**src/rtl/result_bcd_conv_pkg.sv**
```systemverilog
// result_bcd_conv_pkg: shared FSM state type and default sizing for the BCD result converter.
package result_bcd_conv_pkg;
   typedef enum logic [1:0] {
      S_IDLE  = 2'd0,
      S_SHIFT = 2'd1,
      S_DONE  = 2'd2
   } conv_state_t;
   localparam int BCD_W     = 4;
   localparam int WIDTH_32  = 32;
   localparam int DIGITS_32 = 10;
   localparam int CNTW_32   = 4;
endpackage

```
**src/rtl/bcd_add3.sv**
```systemverilog
// bcd_add3: double-dabble digit correction, adds 3 when the digit is 5 or more.
module bcd_add3 (
   input  logic [3:0] din,
   output logic [3:0] dout
);
   always_comb dout = (din >= 4'd5) ? din + 4'd3 : din;
endmodule

```
**src/rtl/result_bcd_conv.sv**
```systemverilog
// result_bcd_conv: sequential double-dabble converter, sign/magnitude result to packed BCD digits.
module result_bcd_conv
   import result_bcd_conv_pkg::*;
#(
   parameter int WIDTH  = WIDTH_32,
   parameter int DIGITS = DIGITS_32,
   parameter int CNTW   = CNTW_32
) (
   input  logic                      clk,
   input  logic                      rst,
   input  logic                      conv_start,
   input  logic [WIDTH-1:0]          conv_mag,
   input  logic                      conv_sign,
   input  logic                      conv_invld,
   output logic                      conv_busy,
   output logic                      conv_done,
   output logic [BCD_W*DIGITS-1:0]   bcd_digits,
   output logic                      bcd_sign,
   output logic [CNTW-1:0]           bcd_ndigits,
   output logic                      bcd_err
);
   localparam int BW = BCD_W * DIGITS;
   localparam int CW = $clog2(WIDTH);
   conv_state_t      state;
   logic [WIDTH-1:0] bin_sr;
   logic [BW-1:0]    bcd_sr;
   logic [BW-1:0]    bcd_adj;
   logic [BW-1:0]    bcd_nxt;
   logic [CW-1:0]    bit_cnt;
   logic             sign_r;
   logic             nz_r;
   logic [CNTW-1:0]  nd_nxt;
   genvar i;
   generate
      for (i = 0; i < DIGITS; i++) begin : g_add3
         bcd_add3 u_add3 (
            .din  (bcd_sr[BCD_W*i +: BCD_W]),
            .dout (bcd_adj[BCD_W*i +: BCD_W])
         );
      end
   endgenerate
   assign bcd_nxt   = {bcd_adj[BW-2:0], bin_sr[WIDTH-1]};
   assign conv_busy = state != S_IDLE;
   // Highest nonzero digit wins; an all-zero value still shows one digit.
   always_comb begin
      nd_nxt = CNTW'(1);
      for (int k = 0; k < DIGITS; k++)
         if (bcd_nxt[BCD_W*k +: BCD_W] != '0) nd_nxt = CNTW'(k + 1);
   end
   always_ff @(posedge clk) begin
      if (rst) begin
         state       <= S_IDLE;
         bin_sr      <= '0;
         bcd_sr      <= '0;
         bit_cnt     <= '0;
         sign_r      <= 1'b0;
         nz_r        <= 1'b0;
         conv_done   <= 1'b0;
         bcd_digits  <= '0;
         bcd_sign    <= 1'b0;
         bcd_ndigits <= CNTW'(1);
         bcd_err     <= 1'b0;
      end else begin
         conv_done <= 1'b0;
         case (state)
            S_IDLE: if (conv_start) begin
               if (conv_invld) begin
                  state       <= S_DONE;
                  conv_done   <= 1'b1;
                  bcd_digits  <= '0;
                  bcd_sign    <= 1'b0;
                  bcd_ndigits <= CNTW'(1);
                  bcd_err     <= 1'b1;
               end else begin
                  state   <= S_SHIFT;
                  bin_sr  <= conv_mag;
                  sign_r  <= conv_sign;
                  nz_r    <= |conv_mag;
                  bcd_sr  <= '0;
                  bit_cnt <= '0;
               end
            end
            S_SHIFT: begin
               bcd_sr  <= bcd_nxt;
               bin_sr  <= {bin_sr[WIDTH-2:0], 1'b0};
               bit_cnt <= bit_cnt + 1'b1;
               if (bit_cnt == CW'(WIDTH - 1)) begin
                  state       <= S_DONE;
                  conv_done   <= 1'b1;
                  bcd_digits  <= bcd_nxt;
                  bcd_sign    <= sign_r & nz_r;
                  bcd_ndigits <= nd_nxt;
                  bcd_err     <= 1'b0;
               end
            end
            S_DONE:  state <= S_IDLE;
            default: state <= S_IDLE;
         endcase
      end
   end
endmodule

```
**config.mk**
```make
export PLATFORM = asap7
export DESIGN_NAME = result_bcd_conv
export DESIGN_NICKNAME = d
export VERILOG_FILES = /design/src/rtl/result_bcd_conv_pkg.sv /design/src/rtl/bcd_add3.sv /design/src/rtl/result_bcd_conv.sv
export SDC_FILE = /design/constraint.sdc
export NUM_CORES = 1
export LEC_CHECK = 0
export BUFFER_PORTS_ARGS = -buffer_cell BUFx2_ASAP7_75t_R
export CAP_MARGIN = 0
export CORE_MARGIN = 1
export CORE_UTILIZATION = 30
export CORNER = BC
export DETAILED_ROUTE_END_ITERATION = 10
export PLACE_DENSITY_LB_ADDON = 0.15
export SLEW_MARGIN = 40
export SYNTH_ARGS = -nofsm -noshare
export SYNTH_HDL_FRONTEND = slang
export SYNTH_HIERARCHICAL = 1
export SYNTH_MINIMUM_KEEP_SIZE = 0
export SYNTH_SLANG_ARGS = --single-unit
```
**constraint.sdc**
```tcl
# times in ps, capacitances in fF
create_clock -name clk -period 510 [get_ports clk]
set_clock_uncertainty 5 [all_clocks]
set_input_delay 51 -clock clk [delete_from_list [all_inputs] [get_ports clk]]
set_output_delay 51 -clock clk [all_outputs]
set_load 5 [all_outputs]
```
== Word level (Yosys, flattened, before mapping) ==
Index checks and enable logic that the tools add are counted.

* Memories kept: 0
* Register bits after elaboration: 128
* ROM bits: 0
* Logic and storage cells: 109
* Bits in latches: 0
* RAM bits: 0

* Reductions and logical operators: 17
* Multiply operators: 0
* Mux-type cells: 52
* Div/mod/pow operators: 0
* Shift-type cells: 0
* Equal/unequal tests: 6
* Bitwise gates (word level): 2
* $add $sub $neg: 11
* Magnitude comparators: 10

{| class="wikitable"
|+ Operators with widths
! operator !! number
|-
| 40-bit 2-to-1 mux || 5
|-
| 40-bit case mux with 2 select lines || 2
|-
| 4-bit 2-to-1 mux || 20
|-
| 32-bit 2-to-1 mux || 2
|-
| 32-bit case mux with 2 select lines || 1
|-
| 4-bit by 3-bit greater-or-equal comparator with 1-bit output, second input constant || 10
|-
| 4-bit by 2-bit adder with 4-bit output, second input constant || 9
|-
| 4-bit nonzero test || 9
|-
| 32-bit OR reduction || 1
|-
| 5-bit 2-to-1 mux || 2
|-
| 5-bit case mux with 2 select lines || 1
|-
| 1-bit 2-to-1 mux || 9
|-
| 2-bit 2-to-1 mux || 4
|-
| 2-bit inequality test, second input constant || 4
|-
| 4-bit case mux with 2 select lines || 1
|-
| 1-bit case mux with 2 select lines || 3
|-
| 3-bit AND reduction || 2
|-
| 5-bit by 1-bit adder with 5-bit output, second input constant || 1
|-
| 5-bit == test, second input constant || 1
|-
| 2-bit case mux with 2 select lines || 1
|-
| 4-bit AND reduction || 1
|-
| 2-bit nonzero test || 2
|-
| 3-bit by 2-bit adder with 3-bit output, second input constant || 1
|-
| 3-bit 2-to-1 mux || 1
|-
| other kinds (5) || 5
|}

== Logic depth before layout (Yosys ltp) ==
Gate-level depths: netlist of run 1.

* Depth in word-level cells: 14
* Depth in mapped cells: 9
* Gate-level depth less buffers: 9

== Hierarchy ==
The synthesis of run 1 kept the hierarchy.

{| class="wikitable"
|+ Modules (own cells, without submodules)
! module !! seq. area each (um^2) !! cells an instance !! area each (um^2) !! instances
|-
| result_bcd_conv || 37.325 || 660 || 86.795 || 1
|-
| bcd_add3 || 0.000 || 13 || 1.283 || 10
|}

== Least setup slack after synthesis of run 1 ==
OpenSTA, ideal clock, no wires.

* Kind: flip-flop to flip-flop
* Start: register bcd_sr[38]
* End: register bcd_ndigits[0]
* Data arrival time: 202.6 ps
* Stages on the path, launching flop included: 10
* Clock period less this slack: 222.7 ps
* Path slack: 287.3 ps
* Required time: 490.0 ps
* Setup time: 15.0 ps
* Cells stage by stage: DFFHQNx1 INVx1 INVx2 OA211x2 AO21x2 OR4x1 OR3x1 AO221x1 AND4x1 OAI21x1

* Word-level cells in the longest chain between the ends: 6

{| class="wikitable"
|+ RTL lines
! what !! line !! text
|-
| start: declaration || result_bcd_conv.sv:26 || <nowiki>logic [BW-1:0] bcd_sr;</nowiki>
|-
| start signal: assignment || result_bcd_conv.sv:84 || <nowiki>bcd_sr <= bcd_nxt;</nowiki>
|-
| 4-bit by 3-bit greater-or-equal comparator with 1-bit output / 3-bit by 2-bit adder with 3-bit output (equally long branches) || bcd_add3.sv:6 || <nowiki>always_comb dout = (din >= 4'd5) ? din + 4'd3 : din;</nowiki>
|-
| 3-bit 2-to-1 mux (*) || bcd_add3.sv:6 ||
|-
| via bcd_adj[38] || result_bcd_conv.sv:27 || <nowiki>logic [BW-1:0] bcd_adj;</nowiki>
|-
| 4-bit nonzero test (*) || result_bcd_conv.sv:48 || <nowiki>if (bcd_nxt[BCD_W*k +: BCD_W] != '0) nd_nxt = CNTW'(k + 1);</nowiki>
|-
| 4-bit 2-to-1 mux (*) || result_bcd_conv.sv:48 ||
|-
| 4-bit 2-to-1 mux (*) || result_bcd_conv.sv:87 || <nowiki>if (bit_cnt == CW'(WIDTH - 1)) begin</nowiki>
|-
| 4-bit case mux with 2 select lines (*) || result_bcd_conv.sv:65 || <nowiki>case (state)</nowiki>
|-
| end signal: assignment || result_bcd_conv.sv:92 || <nowiki>bcd_ndigits <= nd_nxt;</nowiki>
|-
| end: declaration || result_bcd_conv.sv:19 || <nowiki>output logic [CNTW-1:0] bcd_ndigits,</nowiki>
|}

Mark *: on every way through the listed nets, which the timed path passes. The rest lies on a longest branch. The select of a mux whose other input is x is not followed.
A chain may end at the register's enable or synchronous reset.

== Final worst setup path of run 1 ==
* Start: register state[0]
* End: register bin_sr[12]

* Word-level cells in the longest chain between the ends: 3

{| class="wikitable"
|+ RTL lines
! what !! line !! text
|-
| start: declaration || result_bcd_conv.sv:24 || <nowiki>conv_state_t state;</nowiki>
|-
| start signal: assignment || result_bcd_conv.sv:52 || <nowiki>state <= S_IDLE;</nowiki>
|-
| start signal: assignment || result_bcd_conv.sv:68 || <nowiki>state <= S_DONE;</nowiki>
|-
| start signal: assignment || result_bcd_conv.sv:75 || <nowiki>state <= S_SHIFT;</nowiki>
|-
| 2-bit zero test / 2-bit by 1-bit == test with 1-bit output (equally long branches) || result_bcd_conv.sv:65 ||
|-
| 2-bit inequality test (no source line) / 2-bit nonzero test (equally long branches) || -- ||
|-
| 3-bit AND reduction (no source line) || -- ||
|-
| end signal: assignment || result_bcd_conv.sv:76 || <nowiki>bin_sr <= conv_mag;</nowiki>
|-
| end signal: assignment || result_bcd_conv.sv:85 || <nowiki>bin_sr <= {bin_sr[WIDTH-2:0], 1'b0};</nowiki>
|-
| end: declaration || result_bcd_conv.sv:25 || <nowiki>logic [WIDTH-1:0] bin_sr;</nowiki>
|}

Parallel ways exist; a longest one is shown, timed or not.

==> flow_metrics.tcl, run 1 <==
set metrics [dict create \
    numCtsBuffers 17 \
    buffer_and_inverter_count_on_the_worst_path 2 \
    cts_clk_pin_slew_worst_paths_ps 12 \
    timing.setup.critical_path_class "flip-flop to flip-flop" \
    post_route_cells_drive_above_1_share_pct 37.07 \
    fin_worst_hold_slack_ps 9.448 \
    global_route.usage.m3_pct 11.65 \
    gr-usage-m4_pct 1.826 \
    global_route.usage.m2_pct 14.75 \
    finalSetupTns_ps 0 \
    grt_setup_unrepaired "false" \
    cp_data_required_time_ps 553 \
    initial_utilization_pct 30.28 \
    antennaDiodeCount 0 \
    critical_path_arrival_ps 366 \
    grt_pass1_vias 6599 \
    postLayoutCellArea_sq_um 113.8 \
    layout_min_cycle_time_ps 322.7 \
    min_path_type "input port to flip-flop" \
    core_area_sq_um 328.2 \
    route.detailed.wl_per_inst_microns 2.014 \
    layout-area-overhead-vs-synth_pct 14.47 \
    post_dp_cell_area_sq_um 106.3 \
    cell_internal_pwr_w 0.0007867 \
    area_of_combinational_cells_with_multiple_inputs_sq_um 50.71 \
    cellLeakagePower_nw 75.71 \
    global_route.peak_usage_layer "M2" \
    critical_path_peak_fanout 40 \
    timing.max_slew.rel_slack_pct 53.32 \
    cts_repair_resize_count 0 \
    final-setup-viol-count 0 \
    place_inst 965 \
    critical_path_end_type "flip-flop" \
    vias 6785 \
    stdcell_count 1000 \
    power_frac_seq_pct 39.5 \
    clkSinkCount 128 \
    final_nets 890 \
    seq_area_sq_um 37.32 \
    tightestPinTransition_ps 149.4 \
    syn_area_per_cell_sq_um 0.1261 \
    mappedNetlistNets 825 \
    numPortBuffers 84 \
    power_frac_comb_pct 8.2 \
    cts.htree.levels 4 \
    timing.critical_path.max_delay_family "buffers and inverters" \
    clockBufferDepth 2 \
    cts-root-buf "BUFx4" \
    critical-path-max-stage-delay_ps 83 \
    grt_overflow_total 0 \
    cts_tree "done" \
    firstDrtPassIters 4 \
    total_i_o_pin_count 85 \
    cts_setup_buffers 0 \
    place.gp.congestion 0.5188 \
    power.share.switching_pct 22.94 \
    critical_path_cell_by_cell "INVx2 -> NAND2x2 -> BUFx3 -> NAND2x1 -> OA211x2 -> AOI211x1" \
    place_hpwl_microns 1326 \
    globalRouteTotalUtil_pct 6.154 \
    crit_path_start_kind "flip-flop" \
    grt_max_degree 86 \
    critPathSlowestCell "NAND2x2" \
    drt-total-wl_microns 2014 \
    share_clk_of_total_power_pct 52.3 \
    layout.core_utilization_pct 34.66 \
    grt_first_pass_wirelength_microns 3232 \
    drt_iter0_drcs 147 \
    finalHoldViolations 0 \
    run_status "finished clean" \
    synth_area_sq_um 99.38 \
    post-route-drc-count 0 \
    maximum_clock_frequency_ghz 3.099 \
    max-cap-violations 0 \
    ir_drop_v 0.002948 \
    powerDensity_nw_per_um2 8975 \
    die_y_microns 20.20 \
    synth.yosys.warnings 42 \
    routed_via_density 6.785 \
    floorplan.die_area_sq_um 408.0 \
    synthesis.instances 788 \
    drtAntennaViolNets 0 \
    nFillCells 1585 \
    switchingPower_w 0.0002342 \
    slew_violations 0 \
    fin_crit_sh_pct 63.27 \
    clock_latency_ps 64 \
    die_span_x_microns 20.20 \
    std_cell_rows 67 \
]
==> layout by cell type, fill, tap and decap left out <==
master / n
NAND2x1: 46
XOR2x2: 9
OA21x2: 17
INVx6: 1
BUFx4: 1
OR4x1: 15
AO21x2: 10
BUFx24: 5
OR5x1: 6
BUFx16f: 3
NOR2x2: 1
OR2x2: 4
INVx5: 1
AO32x1: 36
OR3x1: 12
DFFHQNx1: 128
BUFx3: 5
AND4x1: 1
AO21x1: 16
BUFx12: 2
INVx3: 5
BUFx4f: 2
AND2x2: 80
NOR2x1: 41
OAI21x1: 13
AO31x2: 1
OA211x2: 55
AO221x1: 1
INVx2: 11
NAND2x2: 2
INVx1: 138
AOI21x1: 18
AND2x4: 1
BUFx6f: 2
BUFx10: 18
AND3x1: 2
AOI211x1: 31
BUFx2: 85
OAI22x1: 41
==> sequential cells by signal, indices dropped and copies added (netlist names) <==
name and cells:
bcd_ndigits 4, conv_done 1, bcd_err 1, bin_sr 32, bcd_digits 40, state 2, nz_r 1, bcd_sr 40
sign_r 1, bcd_sign 1, bit_cnt 5
==> what timing repair did <==
action	CTS	global route
hold buffers	1	0
endpoints found under the hold margin	1	0
endpoints found under the setup margin	0	0
==> final timing paths <==
| check | start | to | slack (ps) | cells past startpoint |
|---|---|---|---|---|
| hold / removal | conv_mag[0] | bin_sr[0] | 9 | 4 |
| setup / recovery | state[0] | bin_sr[12] | 187 | 6 |
| hold reg to reg | bin_sr[17] | bin_sr[17] | 35 | 1 |
| setup reg to reg | state[0] | bin_sr[12] | 187 | 6 |
==> final cells by class <==
type,instances,share of cell area [%]
Sequential cell,128,32.81
Tap cell,134,3.435
Multi-Input combinational cell,459,44.58
Clock inverter,6,0.4486
Clock buffer,26,5.499
Inverter,150,5.934
Timing Repair Buffer,97,7.293
==> per-stage QoR <==
step / power, W / setup WS (ps)
after floorplan: 0.0004822 / 290.8
after global placement: 0.0004934 / 168.0
after detailed placement: 0.0004972 / 197.8
after CTS: 0.001028 / 188.6
after global routing: 0.001046 / 172.5
final: 0.001021 / 187.3
==> worst reg2reg max path: stages, from the launching register on <==
cell      delay [ps]
DFFHQNx1          56
INVx2             52
NAND2x2           87
BUFx3             55
NAND2x1           14
OA211x2           28
AOI211x1          11
==> power by group through the flow <==
stage	Combinational, W	Clock, W	Sequential (W)
floorplan	0.0000690	0	0.000413
global placement	0.0000785	0	0.000415
detailed placement	0.0000825	0	0.000415
CTS	0.0000830	0.000541	0.000403
global route	0.0000889	0.000554	0.000403
finish	0.0000840	0.000534	0.000403
==> routing by layer <==
metal	part of all wire [%]	wire length, microns
M3	46	933
M5	3.1	62
M6	0	0
M4	4.5	91
M7	0	0
M2	46	927
(Power assumes the default switching activity.)
==> inputs of run 2 (changes only) <==
--- a/config.mk
+++ b/config.mk
@@ -5,6 +5,7 @@
 export SDC_FILE = /design/constraint.sdc
 export NUM_CORES = 1
 export LEC_CHECK = 0
+export ABC_AREA = 1
 export BUFFER_PORTS_ARGS = -buffer_cell BUFx2_ASAP7_75t_R
 export CAP_MARGIN = 0
 export CORE_MARGIN = 1
==> constraint.sdc (replaced) <==
# times in ps, capacitances in fF
create_clock -name clk -period 286 [get_ports clk]
set_clock_uncertainty 5 [all_clocks]
set_input_delay 28.6 -clock clk [delete_from_list [all_inputs] [get_ports clk]]
set_output_delay 28.6 -clock clk [all_outputs]
set_load 5 [all_outputs]
==> flow_metrics.tcl, run 2 <==
set metrics [dict create \
    run_status "finished clean" \
    grt_max_degree 73 \
    layout-area-overhead-vs-synth_pct 15.22 \
    powerDensity_nw_per_um2 14360 \
    drtAntennaViolNets 0 \
    layout.core_utilization_pct 34.78 \
    switchingPower_w 0.0004525 \
    buffer_and_inverter_count_on_the_worst_path 2 \
    most_frequent_standard_cell_in_the_layout_excluding_fill_and_tap_cells "BUFx2" \
    numPortBuffers 84 \
    syn_area_per_cell_sq_um 0.1199 \
    synth_area_sq_um 108.1 \
    finalHoldViolations 0 \
    power_frac_seq_pct 40.2 \
    fin_worst_hold_slack_ps 0.1816 \
    route.detailed.wl_per_inst_microns 1.805 \
    drt_iter0_drcs 102 \
    post_dp_cell_area_sq_um 113.8 \
    power.total_w 0.001790 \
    largestRegisters "bcd_digits: 40 flops, bcd_sr: 40 flops, bin_sr: 32 flops" \
    die_y_microns 20.98 \
    critical_path_cell_by_cell "AND2x2 -> INVx2 -> BUFx6f -> OA21x2 -> AOI21x1" \
    crit_path_start_kind "flip-flop" \
    routed_via_density 6.168 \
    floorplan.die_area_sq_um 440.3 \
    cellLeakagePower_nw 79.52 \
    firstDrtPassIters 4 \
    tightestPinTransition_ps 140.2 \
    numCtsBuffers 17 \
    max-cap-violations 0 \
    cell_internal_pwr_w 0.001337 \
    grt_setup_unrepaired "false" \
    vias 7260 \
    maximum_clock_frequency_ghz 4.498 \
    critPathSlowestCell "DFFHQNx1" \
    share_clk_of_total_power_pct 47.9 \
    cts_clk_pin_slew_worst_paths_ps 13 \
    min_path_type "input port to flip-flop" \
    postLayoutCellArea_sq_um 124.6 \
    antennaDiodeCount 0 \
    timing.critical_path.max_delay_family "flip-flops" \
    timing.setup.critical_path_class "flip-flop to flip-flop" \
    ir_drop_v 0.005017 \
    critical-path-max-stage-delay_ps 66 \
    clockBufferDepth 2 \
    final-setup-viol-count 0 \
    synthesis.instances 902 \
    synth.yosys.warnings 42 \
    slew_violations 0 \
    core_area_sq_um 358.2 \
    initial_utilization_pct 30.18 \
    cp_data_required_time_ps 331 \
    post_route_cells_drive_above_1_share_pct 30.28 \
    layout_min_cycle_time_ps 222.3 \
    mappedNetlistNets 939 \
    die_span_x_microns 20.98 \
    grt_overflow_total 0 \
    power_frac_comb_pct 11.9 \
    power.share.switching_pct 25.28 \
    critical_path_peak_fanout 25 \
    globalRouteTotalUtil_pct 6.091 \
    final_cell_mix "151 x BUFx2, 137 x NAND2x1, 134 x INVx1" \
    cts.htree.levels 4 \
    critical_path_arrival_ps 268 \
    cts-root-buf "BUFx4" \
    critical_path_end_type "flip-flop" \
    timing.max_slew.rel_slack_pct 56.19 \
    finalSetupTns_ps 0 \
    grt_first_pass_wirelength_microns 3422 \
    place.gp.congestion 0.5225 \
    std_cell_rows 70 \
    drt-total-wl_microns 2125 \
    grt_pass1_vias 6908 \
    clock_latency_ps 64 \
    place_hpwl_microns 1452 \
    final_nets 1061 \
    clkSinkCount 128 \
    post-route-drc-count 0 \
    fin_crit_sh_pct 77.74 \
    total_i_o_pin_count 85 \
    cts_tree "done" \
]
-- run 2: per-layer routing --
layer	share of wire, %	up-vias	GRT usage, %	wire length (microns)
M5	2.7	0	1.723	58
M3	47	202	11.66	1001
M6	0	0	0	0
M7	0	-	0	0
M4	4.9	58	2.020	105
M2	45	3886	14.40	960
M1	-	3114	-	-
-- run 2: worst min-delay path, delay by kind of cell --
kind	cells	cell delay [ps]
compound gates	1	11
buf+inv	2	40
-- run 2: final timing paths --
| kind | depth (start not counted) | end | start | slack, ps |
|---|---|---|---|---|
| worst min register to register | 1 | bit_cnt[1] | bit_cnt[1] | 40 |
| worst max-delay path | 5 | bin_sr[27] | state[1] | 64 |
| worst min-delay path | 3 | bcd_ndigits[2] | rst | 0.2 |
| worst max register to register | 5 | bin_sr[27] | state[1] | 64 |
-- run 2: timing repair --
| action | 4_1_cts | 5_1_grt |
|---|---|---|
| endpoints found under the hold margin | 35 | 1 |
| gates resized for setup | 0 | 0 |
| setup buffers | 0 | 0 |
| hold buffers | 64 | 1 |
-- run 2: final cells by class --
cell class / count / area (sq um)
Tap cell: 140 / 4.082
Clock buffer: 24 / 5.293
Multi-Input combinational cell: 576 / 58.61
Inverter: 137 / 6.036
Clock inverter: 8 / 0.7144
Sequential cell: 128 / 37.32
Timing Repair Buffer: 164 / 12.52
Fill cell: 1755 / 233.6
-- run 2: metrics by stage --
step | setup slack, ps | std cells
2_1_floorplan | 83.61 | 902
3_3_place_gp | 62.27 | 1080
3_5_place_dp | 60.97 | 1080
4_1_cts | 60.93 | 1176
5_1_grt | 55.10 | 1177
6_report | 63.67 | 1177
-- run 2: power groups by stage --
| stage | clock [W] | combinational [W] | sequential [W] |
|---|---|---|---|
| 3_3_place_gp | 0 | 0.000195 | 0.000741 |
| 3_5_place_dp | 0 | 0.000195 | 0.000741 |
| 4_1_cts | 0.000875 | 0.000214 | 0.000720 |
| 6_report | 0.000857 | 0.000212 | 0.000720 |
| 2_1_floorplan | 0 | 0.000173 | 0.000739 |
| 5_1_grt | 0.000897 | 0.000224 | 0.000721 |
